==> src/rtl/exec_trace_monitor_pkg.sv <==
// Shared halt-cause and trace-kind codes, record layout and halt priority helper
// for the commit-side execution monitor.
package exec_trace_monitor_pkg;

  typedef enum logic [1:0] {
    HALT_NONE  = 2'd0,
    HALT_LOOP  = 2'd1,
    HALT_ZERO  = 2'd2,
    HALT_PCLIM = 2'd3
  } halt_cause_t;

  typedef enum logic [1:0] {
    TR_NONE  = 2'd0,
    TR_REG   = 2'd1,
    TR_STORE = 2'd2
  } tr_kind_t;

  // beq x0,x0,0: the conventional "spin here forever" end-of-program marker
  localparam logic [31:0] INSTR_SELF_LOOP = 32'h00000063;

  localparam int REC_XLEN = 32;

  typedef struct packed {
    tr_kind_t            kind;
    logic [REC_XLEN-1:0] pc;
    logic [REC_XLEN-1:0] addr;
    logic [REC_XLEN-1:0] data;
  } trace_rec_t;

  function automatic halt_cause_t halt_check(input logic [31:0] instr,
                                             input logic        pc_over,
                                             input logic        zero_en);
    halt_cause_t c;
    c = HALT_NONE;
    if (instr == INSTR_SELF_LOOP)       c = HALT_LOOP;
    else if (zero_en && instr == 32'd0) c = HALT_ZERO;
    else if (pc_over)                   c = HALT_PCLIM;
    return c;
  endfunction

endpackage

==> src/rtl/exec_trace_monitor_trace_fifo.sv <==
// Synchronous record FIFO: push/full on the write side, valid/ready on the read side.
// Head is read straight out of storage and forced to zero while empty.
module trace_fifo #(
  parameter int WIDTH = 8,
  parameter int DEPTH = 8
) (
  input  logic             clk,
  input  logic             rst,
  input  logic             clr,
  input  logic             push,
  input  logic [WIDTH-1:0] din,
  output logic             full,
  output logic             valid,
  input  logic             ready,
  output logic [WIDTH-1:0] dout
);

  localparam int AW = $clog2(DEPTH);

  logic [AW:0]      wr_ptr;
  logic [AW:0]      rd_ptr;
  logic [WIDTH-1:0] mem [DEPTH];
  logic             pop;
  logic             do_push;

  assign valid   = (wr_ptr != rd_ptr);
  assign full    = (wr_ptr[AW] != rd_ptr[AW]) && (wr_ptr[AW-1:0] == rd_ptr[AW-1:0]);
  assign pop     = valid && ready;
  // a same-edge pop frees the slot, so a full FIFO can still take the push
  assign do_push = push && (!full || pop);
  assign dout    = valid ? mem[rd_ptr[AW-1:0]] : '0;

  always_ff @(posedge clk or posedge rst) begin
    if (rst) begin
      wr_ptr <= '0;
      rd_ptr <= '0;
    end else if (clr) begin
      wr_ptr <= '0;
      rd_ptr <= '0;
    end else begin
      if (do_push) wr_ptr <= wr_ptr + 1'b1;
      if (pop)     rd_ptr <= rd_ptr + 1'b1;
    end
  end

  always_ff @(posedge clk) begin
    if (do_push && !clr) mem[wr_ptr[AW-1:0]] <= din;
  end

endmodule

==> src/rtl/exec_trace_monitor.sv <==
// Commit-side execution monitor: cycle/retire/store/drop counters, sticky halt
// detection, and a trace FIFO of register-write and store records.
module exec_trace_monitor
  import exec_trace_monitor_pkg::*;
#(
  parameter int               XLEN         = 32,
  parameter int               CNT_W        = 32,
  parameter int               DEPTH        = 8,
  parameter logic [XLEN-1:0]  PC_LIMIT     = 'h200,
  parameter bit               HALT_ON_ZERO = 1'b1
) (
  input  logic             clk,
  input  logic             rst,
  input  logic             clr,
  input  logic             retire,
  input  logic [XLEN-1:0]  pc,
  input  logic [31:0]      instr,
  input  logic             reg_write,
  input  logic [4:0]       rd,
  input  logic [XLEN-1:0]  wb_data,
  input  logic             mem_write,
  input  logic [XLEN-1:0]  mem_addr,
  input  logic [XLEN-1:0]  mem_wdata,
  output logic             halted,
  output logic [1:0]       halt_cause,
  output logic [CNT_W-1:0] cycle_cnt,
  output logic [CNT_W-1:0] instret,
  output logic [CNT_W-1:0] store_cnt,
  output logic [CNT_W-1:0] drop_cnt,
  output logic             trace_valid,
  input  logic             trace_ready,
  output logic [1:0]       trace_kind,
  output logic [XLEN-1:0]  trace_pc,
  output logic [XLEN-1:0]  trace_addr,
  output logic [XLEN-1:0]  trace_data
);

  typedef enum logic {RUN, HALTED} state_t;

  typedef struct packed {
    tr_kind_t        kind;
    logic [XLEN-1:0] pc;
    logic [XLEN-1:0] addr;
    logic [XLEN-1:0] data;
  } rec_t;

  state_t      state;
  rec_t        rec;
  rec_t        head;
  logic        active, is_store, is_reg, push, pop, fifo_full;
  logic        lost_both, lost_full;
  logic [1:0]  n_lost;
  logic [CNT_W:0]   drop_sum;
  logic [CNT_W-1:0] drop_next;
  halt_cause_t cause;

  assign active    = (state == RUN) && retire;
  assign is_store  = active && mem_write;
  assign is_reg    = active && reg_write && (rd != 5'd0);
  assign push      = (is_store || is_reg) && !clr;
  assign pop       = trace_valid && trace_ready;
  assign lost_both = is_store && is_reg;
  assign lost_full = push && fifo_full && !pop;
  assign cause     = halt_check(instr, pc >= PC_LIMIT, HALT_ON_ZERO);

  // a retire can lose two records at once: the shadowed reg write and the store itself
  assign n_lost    = {1'b0, lost_both} + {1'b0, lost_full};
  assign drop_sum  = {1'b0, drop_cnt} + (CNT_W+1)'(n_lost);
  assign drop_next = drop_sum[CNT_W] ? '1 : drop_sum[CNT_W-1:0];

  always_comb begin
    rec      = '0;
    rec.kind = is_store ? TR_STORE : TR_REG;
    rec.pc   = pc;
    rec.addr = is_store ? mem_addr : XLEN'(rd);
    rec.data = is_store ? mem_wdata : wb_data;
  end

  trace_fifo #(
    .WIDTH($bits(rec_t)),
    .DEPTH(DEPTH)
  ) u_fifo (
    .clk   (clk),
    .rst   (rst),
    .clr   (clr),
    .push  (push),
    .din   (rec),
    .full  (fifo_full),
    .valid (trace_valid),
    .ready (trace_ready),
    .dout  (head)
  );

  assign trace_kind = head.kind;
  assign trace_pc   = head.pc;
  assign trace_addr = head.addr;
  assign trace_data = head.data;

  always_ff @(posedge clk or posedge rst) begin
    if (rst) begin
      state      <= RUN;
      halted     <= 1'b0;
      halt_cause <= HALT_NONE;
      cycle_cnt  <= '0;
      instret    <= '0;
      store_cnt  <= '0;
      drop_cnt   <= '0;
    end else if (clr) begin
      state      <= RUN;
      halted     <= 1'b0;
      halt_cause <= HALT_NONE;
      cycle_cnt  <= '0;
      instret    <= '0;
      store_cnt  <= '0;
      drop_cnt   <= '0;
    end else begin
      case (state)
        RUN: begin
          cycle_cnt <= cycle_cnt + 1'b1;
          drop_cnt  <= drop_next;
          if (retire) begin
            instret <= instret + 1'b1;
            if (mem_write) store_cnt <= store_cnt + 1'b1;
            if (cause != HALT_NONE) begin
              state      <= HALTED;
              halted     <= 1'b1;
              halt_cause <= cause;
            end
          end
        end
        default: state <= HALTED;
      endcase
    end
  end

endmodule

==> config.mk <==
export PLATFORM = ihp-sg13g2
export DESIGN_NAME = exec_trace_monitor
export DESIGN_NICKNAME = d
export VERILOG_FILES = /design/src/rtl/exec_trace_monitor_pkg.sv /design/src/rtl/exec_trace_monitor_trace_fifo.sv /design/src/rtl/exec_trace_monitor.sv
export SDC_FILE = /design/constraint.sdc
export NUM_CORES = 1
export LEC_CHECK = 0
export BUFFER_PORTS_ARGS = -buffer_cell sg13g2_buf_4
export CAP_MARGIN = 20
export CORE_MARGIN = 22
export CORE_UTILIZATION = 45
export CTS_BUF_LIST = sg13g2_buf_4
export DETAILED_ROUTE_END_ITERATION = 7
export PLACE_DENSITY = 0.76
export SLEW_MARGIN = 15
export SYNTH_ARGS = -nofsm -noshare
export SYNTH_HDL_FRONTEND = slang
export SYNTH_SLANG_ARGS = --single-unit
==> constraint.sdc <==
create_clock -name clk -period 3.15 [get_ports clk]
set_clock_uncertainty 0.2 [all_clocks]
set_input_delay 0.315 -clock clk [delete_from_list [all_inputs] [get_ports clk]]
set_output_delay 0.315 -clock clk [all_outputs]
set_load 0.1 [all_outputs]
======== Word-level counts from Yosys, hierarchy flattened ========
Memory sizes are Yosys's and may differ from the RTL's.
Cells that the tools add are included.
storage, ports and cells
  flip-flop bits (word level) ............. 140
  latch bits .............................. 0
  memory bits (writable) .................. 784
  bits in read-only memories .............. 0
  logic and storage cells ................. 89
  memories ................................ 1
operators by class
  add/sub/neg operators ................... 7
  multipliers ............................. 0
  divide/modulo/power cells ............... 0
  $lt $le $gt $ge ......................... 1
  eq/ne operators ......................... 5
  shift-type cells ........................ 0
  mux-type cells .......................... 37
  bitwise operators ....................... 1
  reduce and logical (&&, ||, !) cells .... 28
memories
  memory      depth  width  read ports  clocked after Yosys merged registers in  write ports  line                                 RTL
  u_fifo.mem  8      98     1           0                                        1            exec_trace_monitor_trace_fifo.sv:22  logic [WIDTH-1:0] mem [DEPTH];
operators by type and width
  kind                   number
  $mux 32                14
  $mux 98                1
  $add 32x1->32 const B  3
  $add 32x2->33          1
  $eq 32x7->1 const B    1
  $ge 32x10->1 const B   1
  $logic_not 32->1       1
  $mux 2                 8
  $mux 4                 4
  $logic_and 1x1->1      12
  $reduce_bool 2->1      6
  $mux 1                 10
  $add 4x1->4 const B    2
  $reduce_and 3->1       2
  $reduce_bool 5->1      1
  $ne 4x4->1             1
  $eq 3x3->1             1
  $logic_not 1->1        3
  $add 1x1->2            1
  $logic_or 1x1->1       2
  $ne 2x2->1 const B     1
  $reduce_and 2->1       1
  $ne 1x1->1             1
  $not 1->1              1

======== Depth between registers and ports, before layout ========
Gate-level depths: netlist (run 1).
  depth after elaboration ................. 13
  mapped depth ............................ 14

======== Modules after synthesis ========
A second synthesis (run 1) with hierarchy kept.
unflattened totals
  cells, all modules ...................... 3,283
  area, all modules ....................... 81,285.1 µm²
by module, submodules not included
  module              instances  cells an instance  area an instance (µm²)  seq. area each (µm²)
  trace_fifo          1          2,414              67,218.0                38,799.1
  exec_trace_monitor  1          869                14,067.0                6,466.5

======== Worst setup path before layout (run 1) ========
No wires, ideal clock.
  path kind ............................... reg-to-output
  from .................................... reg u_fifo.rd_ptr[1]
  to ...................................... out trace_data[21]
  data arrival time ....................... 1,750 ps
  data required time ...................... 2,635 ps
  setup slack ............................. 885 ps
  stages on the path, launching flop included .. 8
  cells stage by stage .................... dfrbpq_1 > buf_1 > buf_2 > buf_1 > mux4_1 > nor2b_1 > a21oi_1 > nor2_1
between the ends
  cells in the longest elaborated chain, start to end .. 2
  elaborated cells between the ends (all ways) .. 3
  those cells by class .................... 1 x eq/ne; 1 x mux; 1 x memory
RTL lines
  item                                               line                                 RTL
  start, declared                                    exec_trace_monitor_trace_fifo.sv:21  logic [AW:0] rd_ptr;
  start signal, assigned                             exec_trace_monitor_trace_fifo.sv:42  if (pop) rd_ptr <= rd_ptr + 1'b1;
  $mem_v2 8x98 / $ne 4x4->1 (equally long branches)  -
  $mux 98 (*)                                        exec_trace_monitor_trace_fifo.sv:31  assign dout = valid ? mem[rd_ptr[AW-1:0]] : '0;
  end, declared                                      exec_trace_monitor.sv:35             output logic [XLEN-1:0] trace_data
Mark *: on every way between the ends. The rest lies on a longest branch, timed or not.

======== Worst setup path after layout (run 1) ========
  from .................................... reg u_fifo.rd_ptr[2]
  to ...................................... out trace_addr[7]
between the ends
  cells in the longest elaborated chain, start to end .. 2
  elaborated cells between the ends (all ways) .. 3
  those cells by class .................... 1 x eq/ne; 1 x mux; 1 x memory
RTL lines
  item                                               line                                 RTL
  $mem_v2 8x98 / $ne 4x4->1 (equally long branches)  -
  $mux 98 (*)                                        exec_trace_monitor_trace_fifo.sv:31
  end, declared                                      exec_trace_monitor.sv:34             output logic [XLEN-1:0] trace_addr,
Marks and branches as above.

==> results of run 1 <==
-- cells by family after synthesis --
family,after synthesis
buffers and inverters,447
xor gates and xnor gates,122
and+or+nand+nor,1160
other,1
DFF,924
muxes,463
AOI/OAI and AO/OA,701
-- power by group --
part	switching (mW)	internal, mW
sequential	0.258	16.8
clock	2.93	2.63
combinational	2.06	1.46
total	5.25	20.9
-- synth_stat cells (23+ instances only) --
library cell / n
buf_1: 242
inv_1: 24
mux4_1: 196
o21ai_1: 525
dfrbpq_1: 924
a21oi_1: 167
nor2b_1: 103
buf_4: 72
buf_2: 90
xnor2_1: 46
nor2_1: 228
nand2_1: 601
nand4_1: 32
mux2_1: 267
xor2_1: 76
nor3_1: 23
and2_1: 55
nand3_1: 44
-- cell usage in the layout (no fill, tap or decap), types with 17 or more instances in the layout --
| cell | count |
|---|---|
| dfrbpq_1 | 923 |
| tiehi | 784 |
| buf_4 | 631 |
| nand2_1 | 601 |
| o21ai_1 | 525 |
| buf_1 | 386 |
| mux2_1 | 267 |
| nor2_1 | 228 |
| mux4_1 | 196 |
| a21oi_1 | 167 |
| dlygate4sd3_1 | 148 |
| nor2b_1 | 103 |
| inv_1 | 83 |
| xor2_1 | 76 |
| buf_2 | 59 |
| and2_1 | 54 |
| xnor2_1 | 46 |
| nand3_1 | 44 |
| nand4_1 | 32 |
| nor3_1 | 23 |
| inv_2 | 18 |
| nor4_1 | 17 |
-- worst max path at each step --
| stage | to | cells past startpoint |
|---|---|---|
| detailed placement | u_fifo.mem[2][14] | 11 |
| CTS | trace_pc[29] | 8 |
| finish | trace_addr[7] | 9 |
| global route | trace_addr[7] | 9 |
| floorplan | cycle_cnt[0] | 1 |
| global placement | u_fifo.mem[0][23] | 10 |
-- critical path: cells and delay by family (launching register included) --
kind / cells / cell delay [ns]
buf+inv: 5 / 0.94
flops: 1 / 0.31
mux: 1 / 0.25
compound gates: 1 / 0.09
simple gates: 2 / 0.13
-- flip-flops by register name, indices dropped and copies added, names as in the netlist --
signal,flops
u_fifo.mem,784
cycle_cnt,32
drop_cnt,32
instret,32
store_cnt,32
u_fifo.rd_ptr,4
u_fifo.wr_ptr,4
halt_cause,2
halted,1
state,1
-- layer usage --
metal / up-vias / wire, µm / track usage [%]
Metal1: 16500 / - / -
Metal2: 14200 / 84800 / 22.6
Metal3: 381 / 71400 / 15.4
Metal4: 0 / 2040 / 0.0116
Metal5: - / 0 / 0
-- layout make-up --
cell class / count / area (µm²)
clock buffer: 217 / 3150
inverter: 25 / 138
tie: 784 / 5690
clock inverter: 80 / 488
multi-input combinational: 2446 / 29800
timing repair buffer: 1009 / 11800
fill: 9101 / 78100
sequential: 924 / 45300
-- what timing repair did --
item / CTS / global route
hold endpoints to repair: 812 / 2
gates resized for setup: 11 / 28
hold buffers: 145 / 3
endpoints found under the setup margin: 31 / 67
-- through the flow --
stage	utilization [%]	area, µm²	std cells
6_report	55.3	96400	5485
5_1_grt	55.3	96400	5485
4_1_cts	55.2	96300	5482
3_5_place_dp	51.7	90200	5040
3_3_place_gp	51.7	90200	5040
2_1_floorplan	-	85000	4601
==> run metrics, run 1 <==
Worst-path clk slew=0.05 ns; share of Yosys cell area claimed by the top area cell type=57.1%; area fraction in compound gates after synthesis=8.08%; per-cell via count in the routed design=5.68; Top FF cell, synth=dfrbpq_1; number of max-cap violations=0; global-route total usage across every layer=9.34%; routability cong.=0.580; largest family of logic cells by synthesized area=multiplexers; Max VDD drop=0.00586 V; DRC violation count after routing=0; area share of xor/xnor cells in the synthesized design=2.23%; startpoint of the worst-slack reg-to-reg timing path=state; wire length of the first global-routing pass=240000 µm; worst hold-check path type=register to register; number of standard-cell rows in the floorplan=110; WP data arrival=2.35 ns; detailed placement HPWL=121000 µm; static leakage=5460 nW; max-fanout violation count=1; final worst path period need=2.86 ns; Port Buffers=401; synth warn=1; total power divided by cell area=271 mW/mm²; simple logic cell fraction of the synthesized area=11.8%; number of placed I/O pins=402; depth of the most critical reg-to-reg path=8; vertical extent of the die=464 µm; layout overhead on the synthesized area=21.5%; vias post-DR=31200; number of storage elements in the synthesis netlist=924; number of nets with antenna violations after detailed routing=0; post-synthesis cell type with the largest combined area=dfrbpq_1; synth unique cells=39; syn_area_per_cell=20.8 µm²; kind of launch point of the worst setup path=register; Total Die Area=0.215 mm²; H-tree level count=5; required time of the critical path=2.63 ns; multiplexer share of the synthesized area=15.5%; Detailed Route WL=158000 µm; Worst setup EP type=primary output; share of the clock period used by the worst path after layout=90.9%; final net count=5575; class of the most critical setup path=register to primary output; cell repeated most along the worst path=buf_2; startpoint of the most critical setup path=u_fifo.rd_ptr[2]; slowest cell on the critical path=dfrbpq_1; Worst Tran Pin Value=0.600 ns; setup repair after global routing missed its margin=no; Peak Freq=0.349 GHz; Rel. slew slack=76.1%; fraction of layout cells with a size suffix above 1=13.4%; setup repair bufs after CTS=0; TritonCTS clock tree=done; CTS Buf Count=213; width of the die=464 µm; clock insertion delay at the later pin of the skew report=0.63 ns; slack of the critical path=0.287 ns; maximum buffer depth of the clock tree=4; cell at the root of the clock tree=buf_4; R2R Path End=u_fifo.mem[2][15]; status=finished with violations; Core Box Area=0.174 mm²; GRT Residual Overflow=0; cell count after synthesis=3818; number of sinks handled by clock tree synthesis=924; via count of the first global-routing pass=32700; total count of hold-check failures in the final report=0; netlist area before placement=0.0793 mm²; antenna violations before repair=0; critical hold path startpoint=u_fifo.mem[0][29]; post-synthesis sequential area ratio=57.1%; Worst Setup Slack post-DPL=0.513 ns; failing checks=fanout limit; sum of negative setup slack=0 ns; Final setup violation count=0; worst-case hold path end point=u_fifo.mem[0][29]; reg-to-reg setup timing slack=0.57 ns; maximum number of pins on one net before global-route repair=17; Post-Route Hold Slack=0.0855 ns; effective utilization at floorplan=45.5%; DRT Pass-1 Iters=5; power after layout=26.1 mW; tapcell count=0; critical path peak fanout=8; drt first-iter violations=1354; slowest stage delay, CP=0.31 ns; Antenna diodes=0; count of final max-slew check failures=0; post-DR wirelength/cell=28.8 µm; sequence of cells on the critical path=buf_4, buf_2, buf_2, buf_2, mux4_1, nor2b_1, a21oi_1, nor2_1, buf_4; Synth area leaders=dfrbpq_1 (57%), mux4_1 (9.4%), mux2_1 (6.1%); instance count along the most critical hold path=2
(Power assumes the default switching activity.)
==> inputs of run 2 (changes only) <==
--- a/config.mk
+++ b/config.mk
@@ -8,10 +8,10 @@
 export BUFFER_PORTS_ARGS = -buffer_cell sg13g2_buf_4
 export CAP_MARGIN = 20
 export CORE_MARGIN = 22
-export CORE_UTILIZATION = 45
+export CORE_UTILIZATION = 47
 export CTS_BUF_LIST = sg13g2_buf_4
 export DETAILED_ROUTE_END_ITERATION = 7
-export PLACE_DENSITY = 0.76
+export PLACE_DENSITY = 0.79
 export SLEW_MARGIN = 15
 export SYNTH_ARGS = -nofsm -noshare
 export SYNTH_HDL_FRONTEND = slang
==> run 2 against run 1 <==
The run still ends with fanout limit unresolved; maximum frequency shrank 7.1%; final area hardly changed; via count is 0.45% higher; total power decreased by 0.58%; clock-buffer cell count down 8; core utilization rose by 2.3 points; worst setup slack worse by 0.22 ns; combinational power about the same; global-route usage rose by 0.45 points; clock power is 3% lower; register-to-register slack lost 0.11 ns; non-clock buffer count rose by 20; critical endpoint is now state.
==> run metrics, run 2 (same netlist as run 1, synthesis figures left out) <==
total count of hold-check failures in the final report=0 (unchanged); wire length of the first global-routing pass=242000 µm (+0.94%); Rel. slew slack=76.2% (+0.15 points); Antenna diodes=0 (unchanged); worst hold-check path type=register to register; placed insts=5052 (+0.24%); max-fanout violation count=1 (unchanged); setup repair after global routing missed its margin=no; Total Die Area=0.207 mm² (-3.9%); WP data arrival=3.39 ns (+1.04 ns); detailed-routed wire length on Metal4=2770 µm (+36%); width of the die=455 µm (-1.9%); TritonCTS clock tree=done; final worst path period need=3.08 ns (+0.218 ns); antenna violations before repair=1 (+1); maximum buffer depth of the clock tree=4 (unchanged); Port Buffers=401 (unchanged); number of sinks handled by clock tree synthesis=924 (unchanged); DRC violation count after routing=0 (unchanged); category of cells accounting for the largest share of critical-path delay=buffers and inverters; share of the clock period used by the worst path after layout=97.8% (+6.9 points); startpoint of the worst-slack reg-to-reg timing path=state; cell repeated most along the worst path=dlygate4sd3_1; class of the most critical setup path=input port to register; total power divided by cell area=269 mW/mm² (-0.64%); Final setup violation count=0 (unchanged); final net count=5590 (+0.27%); Peak Freq=0.324 GHz (-7.1%); number of gates on the worst path with buffers counted=14 (+5); Detailed Route WL=159000 µm (+0.63%); layout overhead on the synthesized area=21.6% (about the same); clock insertion delay at the later pin of the skew report=0.63 ns (about the same); flip-flop count of the largest register after layout=784 (unchanged); number of nets with antenna violations after detailed routing=0 (unchanged); slowest stage delay, CP=0.44 ns (+0.13 ns); most common cell after layout, fill and taps aside=dfrbpq_1; wire length on Metal3=70900 µm (-0.69%); post-DR wirelength/cell=29.0 µm (+0.41%); cell at the root of the clock tree=buf_4; GRT Residual Overflow=0 (unchanged); CTS Buf Count=208 (-2.3%); critical path capture point=state; depth of the most critical reg-to-reg path=9 (+1); detailed placement HPWL=122000 µm (+0.29%); fraction of layout cells with a size suffix above 1=13.2% (-0.25 points); sum of negative setup slack=0 ns (unchanged); count of final max-slew check failures=0 (unchanged); maximum number of pins on one net before global-route repair=17 (unchanged); number of placed I/O pins=402 (unchanged); status=finished with violations; global-route total usage across every layer=9.79% (+0.45 points); Worst setup EP type=register; H-tree level count=5 (unchanged); vias post-DR=31300 (+0.45%); vertical extent of the die=455 µm (-1.9%); sequence of cells on the critical path=dlygate4sd3_1, buf_4, nor4_1, dlygate4sd3_1, nand2_1, dlygate4sd3_1, nor3_2, dlygate4sd3_1, o21ai_1, nand2b_1, a21oi_1, dlygate4sd3_1, nor2_1, dlygate4sd3_1; critical path peak fanout=4 (-4); startpoint of the most critical setup path=instr[17]; Core Box Area=0.168 mm² (-4.0%); via count of the first global-routing pass=33000 (+1.1%); Worst Tran Pin Value=0.596 ns (-0.00387 ns); static leakage=5060 nW (-7.5%); tapcell count=0 (unchanged); per-cell via count in the routed design=5.69 (+0.23%); highest-count cells in the layout ignoring fill and taps=dfrbpq_1 (922), tiehi (784), buf_4 (623); number of max-cap violations=0 (unchanged); fin cells=5497 (+0.22%); number of standard-cell rows in the floorplan=108 (-1.8%); DRT Pass-1 Iters=4 (-1); slowest cell on the critical path=dlygate4sd3_1; drt first-iter violations=1500 (+11%); Worst-path clk slew=0.05 ns (about the same); Metal2 wire length=85500 µm (+0.88%); effective utilization at floorplan=47.3% (+1.9 points); combined buffer and inverter count along the critical path=7 (+2); Max VDD drop=0.0117 V (+100%); power after layout=26.0 mW (-0.58%); failing checks=fanout limit; reg-to-reg setup timing slack=0.46 ns (-0.11 ns); required time of the critical path=3.46 ns (+0.83 ns); R2R Path End=u_fifo.mem[2][4]; routability cong.=0.567 (-2.2%); kind of launch point of the worst setup path=input port
[run 2: layout make-up]
class | instances | area [µm²]
clock buffers | 209 | 3030
clock inverters | 80 | 464
fillers | 8416 | 71100
inverters | 25 | 138
multi-input cells | 2446 | 29800
flip-flops and latches | 924 | 45300
tie cells | 784 | 5690
repair buffers | 1029 | 12000
[run 2: per-layer routing]
metal | part of all wire, % | vias up | GRT usage, %
Metal4 | 1.7 | 2 | 0.126
Metal1 | - | 16600 | -
Metal3 | 45 | 430 | 15.9
Metal5 | 0.0088 | - | 0
Metal2 | 54 | 14300 | 23.9
[run 2: power breakdown]
part | switching (mW) | internal, mW | total [mW]
Combinational | 2.06 | 1.45 | 3.51
Clock | 2.88 | 2.53 | 5.42
Sequential | 0.260 | 16.8 | 17.0
Total | 5.20 | 20.7 | 26.0
[run 2: metrics by stage]
stage / setup slack [ns] / instance area (µm²) / hold slack (ns) / utilization, %
after floorplan: 0.0379 / 85000 / 0.0622 / -
after global placement: 0.510 / 90300 / 0.0705 / 53.9
after detailed placement: 0.438 / 90300 / 0.0754 / 53.9
after CTS: 0.0102 / 96300 / 0.0343 / 57.5
after global routing: 0.00550 / 96400 / 0.0235 / 57.6
final: 0.0683 / 96400 / 0.0838 / 57.6
[run 2: worst min path at each step]
| stage | startpoint | to | slack (ns) | cells after the start |
|---|---|---|---|---|
| floorplan | u_fifo.mem[6][0] | u_fifo.mem[6][0] | 0.06 | 2 |
| global placement | u_fifo.mem[0][52] | u_fifo.mem[0][52] | 0.07 | 2 |
| detailed placement | u_fifo.mem[3][26] | u_fifo.mem[3][26] | 0.08 | 2 |
| CTS | rd[0] | drop_cnt[0] | 0.03 | 6 |
| global route | rd[1] | u_fifo.wr_ptr[2] | 0.02 | 4 |
| finish | u_fifo.mem[3][44] | u_fifo.mem[3][44] | 0.08 | 2 |
[run 2: worst reg2reg max path, stage by stage, from the launching register on]
cell	delay, ns
dfrbpq_1	0.27
nand2b_1	0.15
buf_1	0.16
nor2_1	0.17
buf_2	0.19
buf_1	0.27
buf_1	0.25
a21oi_1	0.12
dlygate4sd3_1	0.52
o21ai_1	0.24
[run 2: repair_timing]
action	4_1_cts	5_1_grt
endpoints found under the hold margin	810	9
setup buffers	0	0
resized for setup	16	31
hold buffers	152	4
setup endpoints to repair	33	82
==> inputs of run 3 (changes only) <==
==> constraint.sdc (replaced) <==
create_clock -name clk -period 3.15 [get_ports clk]
set_clock_uncertainty 0.2 [all_clocks]
set_input_delay 0.1575 -clock clk [delete_from_list [all_inputs] [get_ports clk]]
set_output_delay 0.1575 -clock clk [all_outputs]
set_load 0.1 [all_outputs]
==> run 3 against run 2 <==
Sequential power about the same; the flow still finishes with violations (fanout limit); worst setup slack improved by 0.081 ns; hold slack got worse by 0.00092 ns; non-clock buffer count increased by 56; core utilization increased by 0.81 points.
==> run metrics, run 3 (same netlist as run 1, synthesis figures left out) <==
per-cell via count in the routed design=5.69 (about the same); count of final max-slew check failures=0 (unchanged); switching share of power=20.2% (+0.20 points); number of nets with antenna violations after detailed routing=0 (unchanged); antenna violations before repair=1 (unchanged); post-DR wirelength/cell=29.1 µm (+0.46%); setup repair after global routing missed its margin=no; GRT Residual Overflow=0 (unchanged); status=finished with violations; class of the most critical setup path=input port to register; Peak Freq=0.333 GHz (+2.7%); global-route total usage across every layer=9.93% (+0.14 points); worst hold-check path type=input port to register; max-fanout violation count=1 (unchanged); most common cell after layout, fill and taps aside=dfrbpq_1; effective utilization at floorplan=47.3% (unchanged); Rel. slew slack=79.9% (+3.6 points); critical path peak fanout=4 (unchanged); width of the die=455 µm (unchanged); CTS Buf Count=212 (+1.9%); number of standard-cell rows in the floorplan=108 (unchanged); Final setup violation count=0 (unchanged); H-tree level count=5 (unchanged); instance count along the most critical hold path=6 (+4); number of placed I/O pins=402 (unchanged); detailed-routed wire length on Metal4=2850 µm (+2.9%); number of sinks handled by clock tree synthesis=924 (unchanged); failing checks=fanout limit; flip-flop count of the largest register after layout=784 (unchanged); Post-Route Hold Slack=0.0829 ns (-0.000923 ns); final core occ=58.4% (+0.81 points); power share of the combinational group=13.7% (+0.2 points); total count of hold-check failures in the final report=0 (unchanged); critical hold path startpoint=rd[1]; vertical extent of the die=455 µm (unchanged); drt first-iter violations=1424 (-5.1%); clock insertion delay at the later pin of the skew report=0.62 ns (about the same); slack of the critical path=0.150 ns (+0.0814 ns); TritonCTS clock tree=done; part of the power in registers=65.0% (-0.6 points); via count of the first global-routing pass=33800 (+2.1%); highest-count cells in the layout ignoring fill and taps=dfrbpq_1 (924), tiehi (784), buf_4 (624); required time of the critical path=3.46 ns (about the same); fraction of layout cells with a size suffix above 1=13.4% (+0.25 points); area of all placed cells without fillers=0.0978 mm² (+1.4%); R2R Path End=u_fifo.mem[6][35]; Core Box Area=0.168 mm² (unchanged); detailed placement HPWL=122000 µm (about the same); Detailed Route WL=162000 µm (+1.9%); total power divided by cell area=268 mW/mm² (-0.40%); Port Buffers=401 (unchanged); Worst Setup Slack post-DPL=0.475 ns (+0.0365 ns); kind of launch point of the worst setup path=input port; routability cong.=0.566 (-0.12%); DRT Pass-1 Iters=4 (unchanged); static leakage=5010 nW (-0.83%); Worst Tran Pin Value=0.505 ns (-0.0908 ns); Metal2 wire length=87500 µm (+2.3%); WP data arrival=3.31 ns (-0.08 ns); number of max-cap violations=0 (unchanged); vias post-DR=31700 (+1.4%); depth of the most critical reg-to-reg path=12 (+3); startpoint of the worst-slack reg-to-reg timing path=state; share of the clock period used by the worst path after layout=95.2% (-2.6 points); maximum number of pins on one net before global-route repair=17 (unchanged); Worst-path clk slew=0.05 ns (about the same); final worst path period need=3.00 ns (-0.0814 ns); Antenna diodes=0 (unchanged); tapcell count=0 (unchanged); Placed Area=0.0903 mm² (about the same); DRC violation count after routing=0 (unchanged); final net count=5650 (+1.1%); internal power=20.9 mW (+0.75%); count of filler cells inserted in the layout=8283 (-1.6%); layout overhead on the synthesized area=23.3%; sum of negative setup slack=0 ns (unchanged); worst-case hold path end point=drop_cnt[0]; power spent charging and discharging nets=5.30 mW (+2.0%); Max VDD drop=0.00685 V (-41%); wire length of the first global-routing pass=247000 µm (+1.8%); maximum buffer depth of the clock tree=4 (unchanged); reg-to-reg setup timing slack=0.18 ns (-0.28 ns); setup repair bufs after CTS=0 (unchanged); Total Die Area=0.207 mm² (unchanged); part of the total power dissipated in the clock network=21.3% (+0.4 points); Worst setup EP type=register; cell at the root of the clock tree=buf_4; wire length on Metal3=71900 µm (+1.4%)
run 3: layout make-up:
class	count	area (µm²)	share of cell area, %
Tie cell	784	5690	5.82
Clock buffer	215	3120	3.19
Timing Repair Buffer	1085	13100	13.4
Sequential cell	924	45300	46.3
Clock inverter	96	599	0.612
Inverter	25	138	0.141
Multi-Input combinational cell	2446	29800	30.5
run 3: metal layers:
layer / track usage (%) / part of all wire (%)
Metal2: 24.3 / 54
Metal3: 16.1 / 44
Metal4: 0.0963 / 1.8
Metal5: 0 / 0.0086
run 3: through the flow:
step / power, mW / cells
floorplan: 19.6 / 4601
global placement: 20.6 / 5035
detailed placement: 20.6 / 5035
CTS: 26.2 / 5556
global route: 27.0 / 5575
finish: 26.2 / 5575
run 3: critical path: stages:
cell           delay (ns)
dlygate4sd3_1        0.36
buf_4                0.08
nor4_1               0.09
dlygate4sd3_1        0.40
nand2_1              0.04
dlygate4sd3_1        0.38
nor3_1               0.26
dlygate4sd3_1        0.48
o21ai_1              0.06
nand2b_1             0.10
a21oi_1              0.08
dlygate4sd3_1        0.40
nor2_1               0.05
dlygate4sd3_1        0.37
run 3: power groups by stage:
| stage | clock network [mW] | registers (mW) | logic, mW |
|---|---|---|---|
| after floorplan | 0 | 17.2 | 2.40 |
| after global placement | 0 | 17.2 | 3.34 |
| after detailed placement | 0 | 17.2 | 3.38 |
| after CTS | 5.60 | 17.0 | 3.57 |
| after global routing | 6.10 | 17.1 | 3.86 |
| final | 5.60 | 17.0 | 3.59 |
run 3: how the worst max path moves through the flow:
stage / startpoint / endpoint / slack (ns) / depth (start not counted)
after global placement: retire / u_fifo.mem[5][7] / 0.52 / 7
after detailed placement: retire / u_fifo.mem[5][7] / 0.47 / 7
after floorplan: rst / cycle_cnt[0] / 0.20 / 1
after global routing: u_fifo.rd_ptr[1] / trace_data[16] / 0.0003 / 9
after CTS: u_fifo.rd_ptr[2] / trace_addr[20] / 0.003 / 8
final: instr[18] / state / 0.15 / 14
run 3: timing repair:
| item | CTS | global route |
|---|---|---|
| hold endpoints to repair | 886 | 86 |
| gates resized for setup | 3 | 27 |
| hold buffers | 210 | 19 |
| setup endpoints to repair | 8 | 52 |
